The PDK used here is IHP SG13G2 with a modified .lib file: the timing, capacitance and power values were changed, while the .lef, .gds and wire RC files are unchanged. All results below are for the modified .lib, and differ from what the original PDK gives.

$ cat src/rtl/hdlc_pkg.sv
// Shared HDLC transmit constants and state encoding.
package hdlc_pkg;
  localparam logic [7:0]  FLAG        = 8'h7E;
  localparam logic [7:0]  ABORT_PAT   = 8'hFE;
  localparam logic [2:0]  STUFF_LIMIT = 3'd5;
  localparam logic [15:0] CRC_POLY    = 16'h8408;
  localparam logic [15:0] CRC_INIT    = 16'hFFFF;

  typedef enum logic [2:0] {IDLE, OPEN_FLAG, DATA, FCS, CLOSE_FLAG, ABORT} tx_state_t;
endpackage

$ cat src/rtl/hdlc_tx_crc16.sv
// Bit-serial reflected CRC-16/X.25; CrcNext includes the bit presented on Din.
module hdlc_tx_crc16
  import hdlc_pkg::*;
(
  input  logic        Clk,
  input  logic        Rst,
  input  logic        Clr,
  input  logic        En,
  input  logic        Din,
  output logic [15:0] CrcNext
);
  logic [15:0] crcReg;
  logic        fb;

  assign fb      = crcReg[0] ^ Din;
  assign CrcNext = (crcReg >> 1) ^ (fb ? CRC_POLY : 16'h0000);

  always_ff @(posedge Clk) begin
    if (Rst || Clr) crcReg <= CRC_INIT;
    else if (En)    crcReg <= CrcNext;
  end
endmodule

$ cat src/rtl/hdlc_tx_framer.sv
// HDLC transmit framer: flag, zero-stuffed payload, optional FCS (HDLC_TX_FCS_EN), flag.
module hdlc_tx_framer
  import hdlc_pkg::*;
#(
  parameter int MAX_BYTES = 128,
  parameter int CNT_W     = $clog2(MAX_BYTES + 1)
) (
  input  logic       Clk,
  input  logic       Rst,
  input  logic       Tx_Start,
  input  logic       Tx_AbortFrame,
  input  logic [7:0] Tx_DataIn,
  input  logic       Tx_DataValid,
  input  logic       Tx_DataLast,
  output logic       Tx_DataAck,
  output logic       Tx,
  output logic       Tx_ValidFrame,
  output logic       Tx_AbortedTrans,
  output logic       Tx_Underrun,
  output logic       Tx_Done
);
  tx_state_t        state, tgtSt;
  logic [3:0]       bitIdx, tgtIdx;
  logic             stuffNow, lastByte;
  logic [2:0]       onesCnt;
  logic [CNT_W-1:0] byteCnt;
  logic [7:0]       curByte, byteSrc;
  logic             tgtBit, goAbort, fetchPt, ackNow, underrunNow, needStuff;

`ifdef HDLC_TX_FCS_EN
  logic [15:0] crcNext, fcsReg, fcsSrc;

  hdlc_tx_crc16 uCrc (
    .Clk    (Clk),
    .Rst    (Rst),
    .Clr    (state == OPEN_FLAG),
    .En     (state == DATA && !stuffNow),
    .Din    (Tx),
    .CrcNext(crcNext)
  );
`endif

  assign Tx_DataAck = ackNow;

  // While stuffNow is set, state/bitIdx already name the next real bit to send.
  always_comb begin
    tgtSt       = state;
    tgtIdx      = bitIdx + 4'd1;
    goAbort     = 1'b0;
    fetchPt     = 1'b0;
    ackNow      = 1'b0;
    underrunNow = 1'b0;
    if (stuffNow) begin
      tgtIdx  = bitIdx;
      goAbort = Tx_AbortFrame;
    end else begin
      case (state)
        IDLE: begin
          tgtIdx = 4'd0;
          if (Tx_Start) tgtSt = OPEN_FLAG;
        end
        OPEN_FLAG: begin
          goAbort = Tx_AbortFrame;
          fetchPt = (bitIdx == 4'd7);
        end
        DATA: begin
          goAbort = Tx_AbortFrame;
          if (bitIdx == 4'd7) begin
            if (lastByte) begin
`ifdef HDLC_TX_FCS_EN
              tgtSt = FCS;
`else
              tgtSt = CLOSE_FLAG;
`endif
              tgtIdx = 4'd0;
            end else begin
              fetchPt = 1'b1;
            end
          end
        end
`ifdef HDLC_TX_FCS_EN
        FCS: begin
          goAbort = Tx_AbortFrame;
          if (bitIdx == 4'd15) begin
            tgtSt  = CLOSE_FLAG;
            tgtIdx = 4'd0;
          end
        end
`endif
        CLOSE_FLAG, ABORT: if (bitIdx == 4'd7) begin
          tgtSt  = IDLE;
          tgtIdx = 4'd0;
        end
        default: begin
          tgtSt  = IDLE;
          tgtIdx = 4'd0;
        end
      endcase
      if (fetchPt) begin
        underrunNow = !Tx_DataValid;
        if (!Tx_DataValid || byteCnt == CNT_W'(MAX_BYTES)) begin
          goAbort = 1'b1;
        end else if (!goAbort) begin
          ackNow = 1'b1;
          tgtSt  = DATA;
          tgtIdx = 4'd0;
        end
      end
    end
    if (goAbort) begin
      tgtSt  = ABORT;
      tgtIdx = 4'd0;
    end
    byteSrc = ackNow ? Tx_DataIn : curByte;
`ifdef HDLC_TX_FCS_EN
    fcsSrc = (state == DATA) ? ~crcNext : fcsReg;
`endif
    case (tgtSt)
      OPEN_FLAG, CLOSE_FLAG: tgtBit = FLAG[tgtIdx[2:0]];
      DATA:                  tgtBit = byteSrc[tgtIdx[2:0]];
      ABORT:                 tgtBit = ABORT_PAT[tgtIdx[2:0]];
`ifdef HDLC_TX_FCS_EN
      FCS:                   tgtBit = fcsSrc[tgtIdx];
`endif
      default:               tgtBit = 1'b1;
    endcase
    needStuff = !stuffNow && !goAbort && (state == DATA || state == FCS) &&
                (onesCnt == STUFF_LIMIT);
  end

  always_ff @(posedge Clk) begin
    if (Rst) begin
      state           <= IDLE;
      bitIdx          <= 4'd0;
      stuffNow        <= 1'b0;
      onesCnt         <= 3'd0;
      byteCnt         <= '0;
      curByte         <= 8'h00;
      lastByte        <= 1'b0;
      Tx              <= 1'b1;
      Tx_ValidFrame   <= 1'b0;
      Tx_AbortedTrans <= 1'b0;
      Tx_Underrun     <= 1'b0;
      Tx_Done         <= 1'b0;
`ifdef HDLC_TX_FCS_EN
      fcsReg          <= 16'h0000;
`endif
    end else begin
      Tx_Done         <= 1'b0;
      Tx_AbortedTrans <= 1'b0;
      Tx_Underrun     <= underrunNow;
      if (ackNow) begin
        curByte  <= Tx_DataIn;
        lastByte <= Tx_DataLast;
        byteCnt  <= byteCnt + 1'b1;
      end
      if (state == IDLE && tgtSt == OPEN_FLAG) begin
        byteCnt       <= '0;
        Tx_ValidFrame <= 1'b1;
      end
      if (goAbort) Tx_ValidFrame <= 1'b0;
      if (state == CLOSE_FLAG && tgtSt == IDLE) begin
        Tx_ValidFrame <= 1'b0;
        Tx_Done       <= 1'b1;
      end
      if (state == ABORT && tgtSt == IDLE) Tx_AbortedTrans <= 1'b1;
`ifdef HDLC_TX_FCS_EN
      if (state == DATA && !stuffNow && tgtSt == FCS) fcsReg <= ~crcNext;
`endif
      state  <= tgtSt;
      bitIdx <= tgtIdx;
      if (needStuff) begin
        Tx       <= 1'b0;
        stuffNow <= 1'b1;
        onesCnt  <= 3'd0;
      end else begin
        Tx       <= tgtBit;
        stuffNow <= 1'b0;
        if (tgtSt == DATA || tgtSt == FCS) onesCnt <= tgtBit ? onesCnt + 3'd1 : 3'd0;
        else                               onesCnt <= 3'd0;
      end
    end
  end
endmodule

$ cat config.mk
export PLATFORM = ihp-sg13g2
export DESIGN_NAME = hdlc_tx_framer
export DESIGN_NICKNAME = d
export VERILOG_FILES = /design/src/rtl/hdlc_pkg.sv /design/src/rtl/hdlc_tx_crc16.sv /design/src/rtl/hdlc_tx_framer.sv
export SDC_FILE = /design/constraint.sdc
export NUM_CORES = 1
export LEC_CHECK = 0
export BUFFER_PORTS_ARGS = -buffer_cell sg13g2_buf_1
export CAP_MARGIN = 20
export CELL_PAD_IN_SITES_DETAIL_PLACEMENT = 1
export CELL_PAD_IN_SITES_GLOBAL_PLACEMENT = 2
export CORE_MARGIN = 20
export CORE_UTILIZATION = 35
export CTS_CLUSTER_SIZE = 8
export DETAILED_ROUTE_END_ITERATION = 8
export LIB_FILES = /design/modified/sg13g2_stdcell_typ_1p20V_25C.lib
export PLACE_DENSITY_LB_ADDON = 0.05
export REMOVE_ABC_BUFFERS = 1
export SYNTH_ARGS = -nofsm -noshare
export SYNTH_HDL_FRONTEND = slang
export SYNTH_SLANG_ARGS = --single-unit
$ cat constraint.sdc
create_clock -name Clk -period 2.2 [get_ports Clk]
set_clock_uncertainty 0.1 [all_clocks]
set_input_delay 0.22 -clock Clk [delete_from_list [all_inputs] [get_ports Clk]]
set_output_delay 0.22 -clock Clk [all_outputs]
set_load 0.01 [all_outputs]
$ cat ihp-sg13g2_excerpts/config.mk
# Excerpt of ihp-sg13g2/config.mk
# The design's config.mk overrides what is set with ?=.
export DONT_USE_CELLS += \
sg13g2_lgcp_1 \
sg13g2_sighold \
sg13g2_slgcp_1 \
sg13g2_dfrbp_2
export IO_PLACER_V ?= Metal2
export IO_PLACER_H ?= Metal3
export MIN_ROUTING_LAYER    ?= Metal2
export MAX_ROUTING_LAYER    ?= Metal5
$ cat ihp-sg13g2_excerpts/tech.lef
# Excerpt of ihp-sg13g2/lef/sg13g2_tech.lef
LAYER Metal2
  TYPE ROUTING ;
  DIRECTION VERTICAL ;
  PITCH 0.48 ;
  WIDTH 0.20 ;
END Metal2
LAYER Metal3
  TYPE ROUTING ;
  DIRECTION HORIZONTAL ;
  PITCH 0.42 ;
  WIDTH 0.20 ;
END Metal3
LAYER Metal4
  TYPE ROUTING ;
  DIRECTION VERTICAL ;
  PITCH 0.48 ;
  WIDTH 0.20 ;
END Metal4
LAYER Metal5
  TYPE ROUTING ;
  DIRECTION HORIZONTAL ;
  PITCH 0.42 ;
  WIDTH 0.20 ;
END Metal5
# Excerpt of ihp-sg13g2/lef/sg13g2_stdcell.lef
SITE CoreSite
  CLASS CORE ;
  SIZE 0.48 BY 3.78 ;
END CoreSite
$ cat ihp-sg13g2_excerpts/setRC.tcl
# Excerpt of ihp-sg13g2/setRC.tcl
# Resistance in kohm and capacitance in pF, per um of wire. Final timing uses extracted values instead.
set_layer_rc -layer Metal2 -resistance 2.53519E-03 -capacitance 1.69121E-04
set_layer_rc -layer Metal3 -resistance 1.54329E-03 -capacitance 1.82832E-04
set_layer_rc -layer Metal4 -resistance 6.31424E-04 -capacitance 1.66454E-04
set_layer_rc -layer Metal5 -resistance 6.84051E-04 -capacitance 8.57431E-05
set_wire_rc -signal -resistance 2.07259E-03 -capacitance 1.73072E-04
set_wire_rc -clock -resistance 2.48603E-03 -capacitance 1.44812E-04
$ cat ihp-sg13g2_excerpts/modified/cells.lib
/* modified .lib (not the original values) */
/* An excerpt, not the whole library; the values are the modified ones that the flow read. It holds,
   for a selection of cell families, the type with the most instances after synthesis. It also
   covers part of the worst setup path after layout. Delay tables are given for some arcs of that
   path, cut to the rows and columns near its slews and loads. Of an arc's conditions, only those
   that set its delay on the path are kept. Further tables are examples, with their first few index
   points only. Everything else is left out. */
/* /design/modified/sg13g2_stdcell_typ_1p20V_25C.lib (modified) */
library (sg13g2_stdcell_typ_1p20V_25C) {
  delay_model : table_lookup;
  capacitive_load_unit (1,pf);
  leakage_power_unit : "1pW";
  time_unit : "1ns";
  voltage_unit : "1V";
  input_threshold_pct_fall : 50;
  input_threshold_pct_rise : 50;
  nom_voltage : 1.2;
  output_threshold_pct_fall : 50;
  output_threshold_pct_rise : 50;
  slew_lower_threshold_pct_fall : 20;
  slew_lower_threshold_pct_rise : 20;
  slew_upper_threshold_pct_fall : 80;
  slew_upper_threshold_pct_rise : 80;
  power_lut_template (POWER_7x7ds1) {
    variable_1 : input_transition_time;
    variable_2 : total_output_net_capacitance;
  }
  lu_table_template (TIMING_DELAY_7x7ds1) {
    variable_1 : input_net_transition;
    variable_2 : total_output_net_capacitance;
  }
  power_lut_template (passive_POWER_7x1ds1) {
    variable_1 : input_transition_time;
  }
  cell (sg13g2_a21oi_1) {
    area : 9.072;
    cell_leakage_power : 82.4234;
    pin (Y) {
      direction : "output";
      function : "!((A1*A2)+B1)";
      internal_power () {
        related_pin : "B1";
        rise_power (POWER_7x7ds1) {
          index_1 ("0.0186, 0.0966, 0.174");
          index_2 ("0.001, 0.0234, 0.039");
          values ( \
            "0.00268983, 0.00322651, 0.003177", \
            "0.00261853, 0.00292801, 0.00298562", \
            "0.00280324, 0.0028362, 0.00290756" \
          );
        }
      }
    }
    pin (A1) {
      direction : "input";
      capacitance : 0.00334545;
      rise_capacitance : 0.00331437;
      fall_capacitance : 0.00337653;
    }
    pin (A2) {
      direction : "input";
      capacitance : 0.00338493;
      rise_capacitance : 0.00343636;
      fall_capacitance : 0.00333351;
    }
    pin (B1) {
      direction : "input";
      capacitance : 0.0031949;
      rise_capacitance : 0.00327317;
      fall_capacitance : 0.00311665;
    }
  }
  cell (sg13g2_a221oi_1) {
    area : 14.5152;
    pin (Y) {
      direction : "output";
      function : "!((A1*A2)+(B1*B2)+C1)";
      timing () {
        related_pin : "A1";
        timing_sense : negative_unate;
        timing_type : combinational;
        when : "(A2 * B1 * !B2 * !C1)";
        cell_rise (TIMING_DELAY_7x7ds1) {
          index_1 ("0.174, 0.3294");
          index_2 ("0.001, 0.0234, 0.039");
          values ( \
            "0.244601, 0.56999, 0.788355", \
            "0.289233, 0.635084, 0.856338" \
          );
        }
      }
    }
    pin (A1) {
      direction : "input";
      capacitance : 0.00329287;
      rise_capacitance : 0.00326479;
      fall_capacitance : 0.00332095;
    }
    pin (A2) {
      direction : "input";
      capacitance : 0.00333274;
      rise_capacitance : 0.00338634;
      fall_capacitance : 0.00327915;
    }
    pin (B1) {
      direction : "input";
      capacitance : 0.00324623;
      rise_capacitance : 0.00323699;
      fall_capacitance : 0.00325546;
    }
    pin (B2) {
      direction : "input";
      capacitance : 0.00335285;
      rise_capacitance : 0.00342463;
      fall_capacitance : 0.00328109;
    }
    pin (C1) {
      direction : "input";
      capacitance : 0.00317005;
      rise_capacitance : 0.00325604;
      fall_capacitance : 0.00308406;
    }
  }
  cell (sg13g2_and2_1) {
    area : 9.072;
    cell_leakage_power : 116.969;
    pin (X) {
      direction : "output";
      function : "(A*B)";
      timing () {
        related_pin : "A";
        timing_sense : positive_unate;
        timing_type : combinational;
        cell_rise (TIMING_DELAY_7x7ds1) {
          index_1 ("0.0186, 0.0966, 0.174");
          index_2 ("0.001, 0.0234, 0.039");
          values ( \
            "0.0762421, 0.155344, 0.205603", \
            "0.11326, 0.193482, 0.243653", \
            "0.137553, 0.218724, 0.269155" \
          );
        }
      }
    }
    pin (A) {
      direction : "input";
      capacitance : 0.00274596;
      rise_capacitance : 0.00274792;
      fall_capacitance : 0.002744;
    }
    pin (B) {
      direction : "input";
      capacitance : 0.00273901;
      rise_capacitance : 0.00279666;
      fall_capacitance : 0.00268136;
    }
  }
  cell (sg13g2_buf_2) {
    area : 9.072;
    pin (X) {
      direction : "output";
      function : "A";
      timing () {
        related_pin : "A";
        timing_sense : positive_unate;
        timing_type : combinational;
        cell_rise (TIMING_DELAY_7x7ds1) {
          index_1 ("0.0186, 0.0966, 0.174, 0.3294");
          index_2 ("0.001, 0.0468");
          values ( \
            "0.10709, 0.241046", \
            "0.178601, 0.314621", \
            "0.22487, 0.363719", \
            "0.291833, 0.438759" \
          );
        }
      }
    }
    pin (A) {
      direction : "input";
      capacitance : 0.00206922;
      rise_capacitance : 0.00210377;
      fall_capacitance : 0.00203466;
    }
  }
  cell (sg13g2_buf_8) {
    area : 23.5872;
    cell_leakage_power : 477.956;
    pin (X) {
      direction : "output";
      function : "A";
    }
    pin (A) {
      direction : "input";
      capacitance : 0.00676697;
      rise_capacitance : 0.00687999;
      fall_capacitance : 0.00665395;
    }
  }
  cell (sg13g2_dfrbpq_1) {
    area : 48.9888;
    cell_leakage_power : 362.466;
    pin (Q) {
      direction : "output";
      function : "IQ";
    }
    pin (CLK) {
      direction : "input";
      capacitance : 0.00276968;
      rise_capacitance : 0.00296935;
      fall_capacitance : 0.00253673;
      internal_power () {
        rise_power (passive_POWER_7x1ds1) {
          index_1 ("0.0186, 0.0966, 0.174");
          values ( \
            "0.0146922, 0.0141785, 0.0142136" \
          );
        }
      }
    }
    pin (D) {
      direction : "input";
      capacitance : 0.00141962;
      rise_capacitance : 0.00140953;
      fall_capacitance : 0.00142972;
    }
    pin (RESET_B) {
      direction : "input";
      capacitance : 0.00508666;
      rise_capacitance : 0.00509659;
      fall_capacitance : 0.00507838;
    }
    ff (IQ,IQN) {
      clear : "RESET_B'";
      clocked_on : "CLK";
      next_state : "D";
    }
  }
  cell (sg13g2_dfrbpq_2) {
    area : 50.8032;
    pin (Q) {
      direction : "output";
      function : "IQ";
      timing () {
        related_pin : "CLK";
        timing_sense : non_unate;
        timing_type : rising_edge;
        cell_fall (TIMING_DELAY_7x7ds1) {
          index_1 ("0.0186, 0.0966");
          index_2 ("0.001, 0.0468, 0.078");
          values ( \
            "0.258534, 0.355212, 0.409553", \
            "0.316778, 0.413345, 0.467745" \
          );
        }
      }
    }
    pin (CLK) {
      direction : "input";
      capacitance : 0.00277906;
      rise_capacitance : 0.00297907;
      fall_capacitance : 0.00254571;
    }
    pin (D) {
      direction : "input";
      capacitance : 0.00142328;
      rise_capacitance : 0.00141333;
      fall_capacitance : 0.00143324;
    }
    pin (RESET_B) {
      direction : "input";
      capacitance : 0.00513072;
      rise_capacitance : 0.00514108;
      fall_capacitance : 0.00512209;
    }
    ff (IQ,IQN) {
      clear : "RESET_B'";
      clocked_on : "CLK";
      next_state : "D";
    }
  }
  cell (sg13g2_inv_1) {
    area : 5.4432;
    cell_leakage_power : 47.8824;
    pin (Y) {
      direction : "output";
      function : "!(A)";
      timing () {
        related_pin : "A";
        timing_sense : negative_unate;
        timing_type : combinational;
        cell_rise (TIMING_DELAY_7x7ds1) {
          index_1 ("0.0186, 0.0966");
          index_2 ("0.001, 0.0234");
          values ( \
            "0.0207703, 0.0857459", \
            "0.0402317, 0.128653" \
          );
        }
      }
    }
    pin (A) {
      direction : "input";
      capacitance : 0.00255203;
      rise_capacitance : 0.00259809;
      fall_capacitance : 0.00250598;
    }
  }
  cell (sg13g2_mux2_1) {
    area : 18.144;
    cell_leakage_power : 177.364;
    pin (X) {
      direction : "output";
      function : "(!S*A0)+(S*A1)";
      timing () {
        related_pin : "A0";
        timing_sense : positive_unate;
        timing_type : combinational;
        cell_rise (TIMING_DELAY_7x7ds1) {
          index_1 ("0.0186, 0.0966");
          index_2 ("0.001, 0.0234");
          values ( \
            "0.0800954, 0.151691", \
            "0.1161, 0.188033" \
          );
        }
      }
    }
    pin (A0) {
      direction : "input";
      capacitance : 0.00250249;
      rise_capacitance : 0.00254071;
      fall_capacitance : 0.00246427;
    }
    pin (A1) {
      direction : "input";
      capacitance : 0.00259615;
      rise_capacitance : 0.00263421;
      fall_capacitance : 0.00255809;
    }
    pin (S) {
      direction : "input";
      capacitance : 0.00454528;
      rise_capacitance : 0.00458693;
      fall_capacitance : 0.00450363;
    }
  }
  cell (sg13g2_nand2_1) {
    area : 7.2576;
    cell_leakage_power : 43.0602;
    pin (Y) {
      direction : "output";
      function : "!(A*B)";
    }
    pin (A) {
      direction : "input";
      capacitance : 0.00216445;
      rise_capacitance : 0.00219573;
      fall_capacitance : 0.00213317;
    }
    pin (B) {
      direction : "input";
      capacitance : 0.00223359;
      rise_capacitance : 0.00232202;
      fall_capacitance : 0.00214515;
    }
  }
  cell (sg13g2_nand4_1) {
    area : 10.8864;
    pin (Y) {
      direction : "output";
      function : "!(A*B*C*D)";
      timing () {
        related_pin : "A";
        timing_sense : negative_unate;
        timing_type : combinational;
        cell_fall (TIMING_DELAY_7x7ds1) {
          index_1 ("0.174, 0.3294, 0.6408");
          index_2 ("0.001, 0.0234, 0.039");
          values ( \
            "0.143401, 0.42687, 0.601341", \
            "0.180572, 0.511582, 0.694732", \
            "0.23503, 0.646296, 0.856949" \
          );
        }
      }
    }
    pin (A) {
      direction : "input";
      capacitance : 0.00215327;
      rise_capacitance : 0.00217685;
      fall_capacitance : 0.00212969;
    }
    pin (B) {
      direction : "input";
      capacitance : 0.00225775;
      rise_capacitance : 0.00233023;
      fall_capacitance : 0.00218527;
    }
    pin (C) {
      direction : "input";
      capacitance : 0.0022718;
      rise_capacitance : 0.00235381;
      fall_capacitance : 0.00218979;
    }
    pin (D) {
      direction : "input";
      capacitance : 0.00224951;
      rise_capacitance : 0.00234095;
      fall_capacitance : 0.00215806;
    }
  }
  cell (sg13g2_nor2_1) {
    area : 7.2576;
    cell_leakage_power : 58.0465;
    pin (Y) {
      direction : "output";
      function : "!(A+B)";
      internal_power () {
        related_pin : "B";
        rise_power (POWER_7x7ds1) {
          index_1 ("0.0186, 0.0966");
          index_2 ("0.001, 0.0234");
          values ( \
            "0.00249055, 0.00295639", \
            "0.00239755, 0.00267397" \
          );
        }
      }
    }
    pin (A) {
      direction : "input";
      capacitance : 0.00285824;
      rise_capacitance : 0.00283145;
      fall_capacitance : 0.00288503;
    }
    pin (B) {
      direction : "input";
      capacitance : 0.00274392;
      rise_capacitance : 0.0028132;
      fall_capacitance : 0.00267462;
    }
  }
  cell (sg13g2_nor4_1) {
    area : 10.8864;
    pin (Y) {
      direction : "output";
      function : "!(A+B+C+D)";
      timing () {
        related_pin : "C";
        timing_sense : negative_unate;
        timing_type : combinational;
        cell_fall (TIMING_DELAY_7x7ds1) {
          index_1 ("0.0186, 0.0966");
          index_2 ("0.001, 0.0234, 0.039");
          values ( \
            "0.0481912, 0.132933, 0.190342", \
            "0.0976546, 0.210931, 0.272202" \
          );
        }
      }
    }
    pin (A) {
      direction : "input";
      capacitance : 0.00280754;
      rise_capacitance : 0.00277526;
      fall_capacitance : 0.00283982;
    }
    pin (B) {
      direction : "input";
      capacitance : 0.00282282;
      rise_capacitance : 0.00281424;
      fall_capacitance : 0.00283139;
    }
    pin (C) {
      direction : "input";
      capacitance : 0.00279399;
      rise_capacitance : 0.002807;
      fall_capacitance : 0.00278097;
    }
    pin (D) {
      direction : "input";
      capacitance : 0.00266263;
      rise_capacitance : 0.00274899;
      fall_capacitance : 0.00257629;
    }
  }
  cell (sg13g2_o21ai_1) {
    area : 9.072;
    cell_leakage_power : 100.046;
    pin (Y) {
      direction : "output";
      function : "!((A1+A2)*B1)";
      timing () {
        related_pin : "A2";
        timing_sense : negative_unate;
        timing_type : combinational;
        cell_rise (TIMING_DELAY_7x7ds1) {
          index_1 ("0.0966, 0.174");
          index_2 ("0.001, 0.0234");
          values ( \
            "0.0931712, 0.267112", \
            "0.115055, 0.304003" \
          );
        }
      }
    }
    pin (A1) {
      direction : "input";
      capacitance : 0.00357384;
      rise_capacitance : 0.00367203;
      fall_capacitance : 0.00347566;
    }
    pin (A2) {
      direction : "input";
      capacitance : 0.00354104;
      rise_capacitance : 0.00373919;
      fall_capacitance : 0.00334288;
    }
    pin (B1) {
      direction : "input";
      capacitance : 0.00340221;
      rise_capacitance : 0.0034976;
      fall_capacitance : 0.00330682;
    }
  }
  cell (sg13g2_or2_1) {
    area : 9.072;
    cell_leakage_power : 96.5118;
    pin (X) {
      direction : "output";
      function : "(A+B)";
      timing () {
        related_pin : "A";
        timing_sense : positive_unate;
        timing_type : combinational;
        cell_rise (TIMING_DELAY_7x7ds1) {
          index_1 ("0.0186, 0.0966");
          index_2 ("0.001, 0.0234");
          values ( \
            "0.0969507, 0.210427", \
            "0.160872, 0.275248" \
          );
        }
      }
    }
    pin (A) {
      direction : "input";
      capacitance : 0.00264156;
      rise_capacitance : 0.00263145;
      fall_capacitance : 0.00265166;
    }
    pin (B) {
      direction : "input";
      capacitance : 0.00245792;
      rise_capacitance : 0.00251339;
      fall_capacitance : 0.00240244;
    }
  }
  cell (sg13g2_tiehi) {
    area : 7.2576;
    cell_leakage_power : 26.1297;
    pin (L_HI) {
      direction : "output";
      function : "1";
    }
  }
  cell (sg13g2_xnor2_1) {
    area : 14.5152;
    cell_leakage_power : 124.651;
    pin (Y) {
      direction : "output";
      function : "!(A^B)";
      timing () {
        related_pin : "A";
        timing_sense : non_unate;
        timing_type : combinational;
        cell_rise (TIMING_DELAY_7x7ds1) {
          index_1 ("0.0186, 0.0966, 0.174");
          index_2 ("0.001, 0.0234, 0.039");
          values ( \
            "0.0739787, 0.253524, 0.375832", \
            "0.111435, 0.297273, 0.420075", \
            "0.134704, 0.335059, 0.458922" \
          );
        }
      }
    }
    pin (A) {
      direction : "input";
      capacitance : 0.0053407;
      rise_capacitance : 0.00537223;
      fall_capacitance : 0.00530917;
    }
    pin (B) {
      direction : "input";
      capacitance : 0.00483389;
      rise_capacitance : 0.00485413;
      fall_capacitance : 0.00481366;
    }
  }
}
The following results are with the modified .lib, not the original.
Word-level counts from Yosys, hierarchy flattened
Memory sizes are Yosys's and may differ from the RTL's.
Index checks and enable logic that the tools add are counted.
{ "op_classes": {"add_sub_neg": 3, "reduce_logical": 22, "n_mux": 42, "bitwise": 3, "order_cmp": 1, "n_eq_ne": 13} }
{ "op_table": {"columns": ["cell", "count"], "rows": [
  ["2-to-1 mux 3 bit", 11],
  ["2-to-1 mux 4 bit", 6],
  ["2-to-1 mux 1 bit", 19],
  ["equality test 3 bit (second input constant)", 5],
  ["equality test 3 x 2 -> 1 bit (second input constant)", 4],
  ["one-hot mux 3 bit (4 select lines)", 1],
  ["one-hot mux 4 bit (3 select lines)", 1],
  ["OR reduction 2 bit", 5],
  ["adder 8 x 1 -> 8 bit (second input constant)", 1],
  ["equality test 8 bit (second input constant)", 1],
  ["2-to-1 mux 8 bit", 1],
  ["equality test 3 x 1 -> 1 bit (second input constant)", 2],
  ["logical AND 1 bit", 6],
  ["zero test 3 bit", 2],
  ["OR reduction 3 bit", 2],
  ["adder 4 x 1 -> 4 bit (second input constant)", 1],
  ["equality test 4 x 3 -> 1 bit (second input constant)", 1],
  ["< comparator 3 x 4 -> 1 bit (second input constant)", 1],
  ["OR reduction 4 bit", 1],
  ["adder 3 x 1 -> 3 bit (second input constant)", 1],
  ["binary-select mux 1 bit (select 3 bit)", 1],
  ["zero test 1 bit", 3],
  ["logical OR 1 bit", 3],
  ["NOT 1 bit", 3],
  ["2 further kinds", 2]
]} }
{ "word_totals": {"in_bits": 14, "elab_cells": 99, "mem_bits_ro": 16, "memories": 2, "regBits": 33, "output_inout_bits": 6} }
{ "mem_list": {"columns": ["name", "words", "word_bits", "read_ports", "rd_ports_with_merged_regs", "wr", "line", "source"], "rows": [
  ["(no name shown)", 8, 1, 1, 0, 0, "hdlc_tx_framer.sv:121", "ABORT: tgtBit = ABORT_PAT[tgtIdx[2:0]];"],
  ["(no name shown)", 8, 1, 1, 0, 0, "hdlc_tx_framer.sv:119", "OPEN_FLAG, CLOSE_FLAG: tgtBit = FLAG[tgtIdx[2:0]];"]
]} }

Depth between registers and ports, before layout
{ "depth": {"ltp_word": 14, "mapped_depth": 9} }

Worst setup path before layout
OpenSTA, ideal clock, no wires.
{ "synth_path": {"path_kind": "reg2reg", "startpoint": "reg byteCnt[0]", "endpoint": "reg onesCnt[0]", "period_less_slack_ns": 2.343, "t_required_ns": 1.884, "t_arrival_ns": 2.026, "slack_ns": -0.143, "stages_incl_launch_ff": 9, "n_path_buf": 0, "setup_ns": 0.216, "path_cell_list": "dfrbpq_1 > nor4_2 > nand4_1 > a221oi_1 > nor3_2 > o21ai_1 > nor4_1 > a22oi_1 > nor2_1"} }
{ "synth_between": {"elab_chain_cells": 11, "word_cells_on_any_way": 38, "cone_classes": "eq/ne: 6; mux: 20; bitwise: 2; reduce/logical: 8; memory: 2"} }
{ "synth_rtl": {"columns": ["element", "line", "source"], "rows": [
  ["start: declaration", "hdlc_tx_framer.sv:26", "logic [CNT_W-1:0] byteCnt;"],
  ["start signal: assignment", "hdlc_tx_framer.sv:155", "byteCnt <= byteCnt + 1'b1;"],
  ["equality test 8 bit *", "hdlc_tx_framer.sv:101", "if (!Tx_DataValid || byteCnt == CNT_W'(MAX_BYTES)) begin"],
  ["logical OR 1 bit *", "hdlc_tx_framer.sv:101", null],
  ["2-to-1 mux 4 bit (tied with other cells)", "hdlc_tx_framer.sv:101", null],
  ["2-to-1 mux 4 bit (tied with other cells)", "hdlc_tx_framer.sv:99", "if (fetchPt) begin"],
  ["2-to-1 mux 3 bit / 2-to-1 mux 1 bit (equally long branches)", "hdlc_tx_framer.sv:53", "if (stuffNow) begin"],
  ["2-to-1 mux 3 bit / 2-to-1 mux 8 bit (equally long branches)", null, null],
  ["memory (8 x 1 bit) (tied with other cells)", null, null],
  ["2-to-1 mux 1 bit (implied by the code) (tied with other cells)", "hdlc_tx_framer.sv:121", null],
  ["one-hot mux 1 bit (3 select lines)", "hdlc_tx_framer.sv:118", "case (tgtSt)"],
  ["NOT 1 bit (no source line)", null, null],
  ["OR reduction 4 bit (no source line) *", null, null],
  ["end signal: assignment", "hdlc_tx_framer.sv:179", "if (tgtSt == DATA || tgtSt == FCS) onesCnt <= tgtBit ? onesCnt + 3'd1 : 3'd0;"],
  ["end: declaration", "hdlc_tx_framer.sv:25", "logic [2:0] onesCnt;"]
]} }
Mark *: on every way between the ends. The rest lies on a longest branch, timed or not. The select of a mux whose other input is x is not followed.
A chain may end at the register's enable or synchronous reset.

Final worst setup path
{ "layout_path": {"startpoint": "reg byteCnt[1]", "endpoint": "reg Tx_Done"} }
{ "layout_between": {"elab_chain_cells": 9, "word_cells_on_any_way": 12, "cone_classes": "eq/ne: 1; mux: 8; reduce/logical: 3"} }
{ "layout_rtl": {"columns": ["element", "line", "source"], "rows": [
  ["equality test 8 bit *", "hdlc_tx_framer.sv:101", null],
  ["logical OR 1 bit *", "hdlc_tx_framer.sv:101", null],
  ["2-to-1 mux 3 bit / 2-to-1 mux 1 bit (equally long branches)", "hdlc_tx_framer.sv:101", null],
  ["2-to-1 mux 3 bit / 2-to-1 mux 1 bit (equally long branches)", "hdlc_tx_framer.sv:99", null],
  ["2-to-1 mux 3 bit / 2-to-1 mux 1 bit (equally long branches)", "hdlc_tx_framer.sv:53", null],
  ["2-to-1 mux 3 bit *", "hdlc_tx_framer.sv:110", "if (goAbort) begin"],
  ["zero test 3 bit *", "hdlc_tx_framer.sv:162", "if (state == CLOSE_FLAG && tgtSt == IDLE) begin"],
  ["logical AND 1 bit *", "hdlc_tx_framer.sv:162", null],
  ["2-to-1 mux 1 bit *", "hdlc_tx_framer.sv:162", null],
  ["end signal: assignment", "hdlc_tx_framer.sv:144", "Tx_Done <= 1'b0;"],
  ["end signal: assignment", "hdlc_tx_framer.sv:149", "Tx_Done <= 1'b0;"],
  ["end signal: assignment", "hdlc_tx_framer.sv:164", "Tx_Done <= 1'b1;"],
  ["end: declaration", "hdlc_tx_framer.sv:20", "output logic Tx_Done"]
]} }
Mark *: on every way between the ends. The rest lies on a longest branch, timed or not.

The excerpt's cells in the synthesized netlist
{ "synth_cells_by_type": {"columns": ["cell_type", "count", "area_um2"], "rows": [
  ["dfrbpq_1", 33, 1616.6],
  ["nor2_1", 32, 232.2],
  ["a21oi_1", 23, 208.7],
  ["and2_1", 16, 145.2],
  ["nand2_1", 15, 108.9],
  ["inv_1", 11, 59.9],
  ["o21ai_1", 9, 81.6],
  ["xnor2_1", 6, 87.1],
  ["nand4_1", 5, 54.4],
  ["a221oi_1", 4, 58.1],
  ["nor4_1", 4, 43.5],
  ["buf_8", 3, 70.8],
  ["buf_2", 2, 18.1],
  ["or2_1", 2, 18.1],
  ["mux2_1", 1, 18.1],
  ["tiehi", 1, 7.3],
  ["types not in the excerpt (17)", 59, 636.7],
  ["total", 226, 3465.4]
]} }

Slew, load and delay along the final worst setup path
Extracted parasitics: loads include the wires, and delays are computed at the effective capacitance, not at the whole load.
{ "layout_path_start": {"path_kind": "reg2reg", "launch_clk_at_ns": 0.4695} }
{ "layout_path_arcs": {"columns": ["cell_type", "pins", "edges", "input_wire_delay_ns", "input_slew_ns", "fanout", "load_pF", "cell_delay_ns"], "rows": [
  ["dfrbpq_2", "CLK -> Q", "rise -> fall", 0.0000, 0.0849, 2, 0.0086, 0.3241],
  ["nor4_2", "B -> Y", "fall -> rise", 0.0001, 0.0424, 1, 0.0062, 0.2395],
  ["nand4_1", "A -> Y", "rise -> fall", 0.0001, 0.1901, 4, 0.0164, 0.3454],
  ["a221oi_1", "A1 -> Y", "fall -> rise", 0.0002, 0.3165, 2, 0.0140, 0.4853],
  ["nor3_2", "C -> Y", "rise -> fall", 0.0002, 0.3752, 3, 0.0141, 0.1860],
  ["o21ai_1", "A2 -> Y", "fall -> rise", 0.0001, 0.1410, 2, 0.0097, 0.1763],
  ["buf_2", "A -> X", "rise -> rise", 0.0001, 0.1477, 3, 0.0124, 0.2434],
  ["buf_2", "A -> X", "rise -> rise", 0.0001, 0.0778, 3, 0.0130, 0.1969],
  ["nor4_1", "C -> Y", "rise -> fall", 0.0002, 0.0746, 1, 0.0030, 0.0930]
]} }
{ "layout_path_end": {"t_arrival_ns": 2.7605, "t_required_ns": 2.3495, "slack_ns": -0.4110} }

The following results are with the modified .lib, not the original.
==> impl_metrics.env <==
export IMPL_start_util_pct=37.1
export IMPL_die_w_um=140
export IMPL_critical_path_buf_inv_count=2
export IMPL_drive_gt1_share_pct=23.0
export IMPL_die_area_um2=19500
export IMPL_min_path_cells=3
export IMPL_worst_slew_pin_slew_ps=384
export IMPL_fp_row_count=25
export IMPL_core_um2=9340
export IMPL_slew_violations=0
export IMPL_synth_most_common_cell="dfrbpq_1"
export IMPL_rsz0062_at_grt="yes"
export IMPL_synth_largest_area_cell="dfrbpq_1"
export IMPL_crit_top_cell="buf_2"
export IMPL_grt_max_degree=9
export IMPL_wl_metal4_um=193
export IMPL_place_ws_ps=-558
export IMPL_fin_cells=383
export IMPL_critical_path_required_ps=2350
export IMPL_h_tree_depth=3
export IMPL_cp_arrival_ps=2760
export IMPL_maxSlewHeadroom_pct=84.7
export IMPL_nFillCells=662
export IMPL_cts_tree="built"
export IMPL_yosysTopAreaCellShare_pct=46.7
export IMPL_hold_path_startpoint="Tx_DataValid"
export IMPL_critical_path_slowest_cell="a221oi_1"
export IMPL_r2r_end="Tx_Done$_SDFF_PP0_"
export IMPL_vias=1941
export IMPL_grt_pass1_wl_um=12700
export IMPL_cts_root_buffer="buf_4"
export IMPL_placed_cells=340
export IMPL_gp_congestion=0.480
export IMPL_synth_cell_types=33
export IMPL_synthCells=226
export IMPL_n_antenna_cell=0
export IMPL_fmax_mhz=383
export IMPL_grt_usage_pct=5.92
export IMPL_power_mw=1.89
export IMPL_wirelength_um=8110
export IMPL_status="complete, but fails checks"
export IMPL_worst_slack_ps=-411
export IMPL_critPathCaptureType="flop"
export IMPL_die_h_um=140
export IMPL_cp_max_fo=4
export IMPL_metal2Wirelength_um=4570
export IMPL_finalSetupViolations=30
export IMPL_hold_ws_ps=28.5
export IMPL_ys_warn_count=1
export IMPL_yosysSeqAreaShare_pct=46.7
export IMPL_cp_top_family="simple AND/OR/NAND/NOR gates"
export IMPL_cpPeakStageDelay_ps=490
export IMPL_ys_top_cells_by_count="dfrbpq_1 (33), nor2_1 (32), a21oi_1 (23)"
export IMPL_n_tap_cell=0
export IMPL_start_kind="flop"
export IMPL_grt_pass1_vias=2130
export IMPL_worstHoldPathType="input port to flop"
export IMPL_wl_per_cell_um=21.2
export IMPL_fin_util_pct=55.8
export IMPL_syn_area_um2=3470
export IMPL_cts_buffers=9
export IMPL_drtPass1Iterations=4
export IMPL_dpl_hpwl_um=5960
export IMPL_setup_tns_ps=-7860
export IMPL_path_clk_slew_ps=90
export IMPL_r2r_slack_ps=-410
export IMPL_top_layer="Metal4"
export IMPL_clockBufferDepth=2
export IMPL_post_route_drc_count=0
export IMPL_fin_crit_ps=2610
export IMPL_synth_avg_cell_area_um2=15.3
export IMPL_dr_first_iter_drc_count=97
export IMPL_io_buffers=19
export IMPL_detail_route_antenna_nets=0
export IMPL_dpl_cell_area_um2=4250
export IMPL_syn2layout_area_growth_pct=50.5
export IMPL_path_class="flop to flop"
export IMPL_synthFlopType="dfrbpq_1"
export IMPL_yosys_top_cells_area="dfrbpq_1 (47%), nor2_1 (6.7%), a21oi_1 (6.0%)"
export IMPL_grt_antenna_before_repair=0
export IMPL_final_period_utilization_pct=119
export IMPL_hold_viol_final=0
export IMPL_clock_sinks=33
export IMPL_clock_latency_ps=480
export IMPL_r2r_cells=8
export IMPL_dr_wl_metal3_um=3340
export IMPL_fin_area_um2=5220
export IMPL_cp_depth=8
export IMPL_drv_fanout=0
export IMPL_peakVddDrop_mv=5.91
export IMPL_cp_cell_sequence="nor4_2 > nand4_1 > a221oi_1 > nor3_2 > o21ai_1 > buf_2 > buf_2 > nor4_1"
export IMPL_cap_violations=0
export IMPL_r2r_start="byteCnt[1]$_SDFFE_PP0P_"
export IMPL_grt_overflow_total=0
export IMPL_power_density_nw_per_um2=363
export IMPL_hold_end="Tx_Underrun$_SDFF_PP0_"
export IMPL_nets=392
export IMPL_yosys_register_bits=33
export IMPL_viasPerCell=5.07
export IMPL_io_pins=20
export IMPL_violations="setup timing"
export IMPL_p_leak_nw=129
-- cells by family after synthesis --
| group | count (synthesis) | synth area share (%) |
|---|---|---|
| simple gates | 119 | 30.9 |
| other cells | 1 | 0.209 |
| flops | 33 | 46.7 |
| mux | 1 | 0.524 |
| buf+inv | 19 | 4.92 |
| xor+xnor | 12 | 5.03 |
| compound gates | 41 | 11.8 |
-- flip-flops by register name, indices dropped and copies added, names as in the netlist --
register	count
byteCnt	8
curByte	8
bitIdx	4
onesCnt	3
state	3
Tx	1
Tx_AbortedTrans	1
Tx_Done	1
Tx_Underrun	1
Tx_ValidFrame	1
lastByte	1
stuffNow	1
-- layout make-up --
type	count	area, um^2	area share [%]
clock buffer	16	232	4.45
inverter	11	67.1	1.29
multi-input combinational	173	1860	35.7
sequential	33	1630	31.2
tie	33	240	4.59
timing repair buffer	117	1190	22.7
-- what timing repair did --
item,in CTS,in global routing
hold endpoints to repair,8,0
setup buffers,15,7
endpoints found under the setup margin,30,33
resized for setup,48,33
hold buffers,8,0
pin swaps,11,6
-- how the worst max path moves through the flow --
stage | from | endpoint | slack, ps
floorplan | bitIdx[2]$_SDFF_PP0_ | byteCnt[7]$_SDFFE_PP0P_ | -530
detailed placement | state[1]$_SDFF_PP0_ | onesCnt[2]$_SDFF_PP0_ | -560
finish | byteCnt[1]$_SDFFE_PP0P_ | Tx_Done$_SDFF_PP0_ | -410
CTS | byteCnt[1]$_SDFFE_PP0P_ | Tx_ValidFrame$_SDFFE_PP0P_ | -400
global placement | state[1]$_SDFF_PP0_ | onesCnt[0]$_SDFF_PP0_ | -550
global route | byteCnt[1]$_SDFFE_PP0P_ | onesCnt[2]$_SDFF_PP0_ | -650
-- power by group --
group / total (mW) / internal (mW) / switching [mW]
Clock: 0.610 / 0.450 / 0.160
Combinational: 0.193 / 0.113 / 0.0793
Sequential: 1.09 / 1.08 / 0.00696
-- layer usage --
metal | up-vias | GRT usage [%]
Metal1 | 1075 | -
Metal2 | 847 | 15.4
Metal3 | 19 | 9.08
Metal4 | 0 | 0
Metal5 | - | 0
-- worst reg2reg max path, stage by stage (launching register included) --
cell and delay (ps):
dfrbpq_2 320, nor4_2 240, nand4_1 350, a221oi_1 490
nor3_2 190, o21ai_1 180, buf_2 240, buf_2 200
nor4_1 90
-- placed cells by master, fill, tap and decap left out, types with 3 or more instances in the layout --
cell type / instances
dfrbpq_1: 27
o21ai_1: 9
nor2b_1: 6
a21oi_1: 11
buf_4: 16
nor4_1: 3
inv_1: 9
nor2b_2: 3
nor3_2: 3
nor3_1: 8
xnor2_1: 6
buf_1: 91
nand2_1: 11
dlygate4sd3_1: 8
nand2b_2: 3
dfrbpq_2: 6
nor2_1: 16
and2_1: 15
tiehi: 33
and3_1: 3
xor2_1: 6
buf_2: 5
a22oi_1: 3
nand3_1: 3
nand2_2: 4
a221oi_1: 4
a21oi_2: 13
nor2_2: 17
nand2b_1: 8
buf_8: 11
nand4_1: 5
Power figures use the tool's default switching activity.
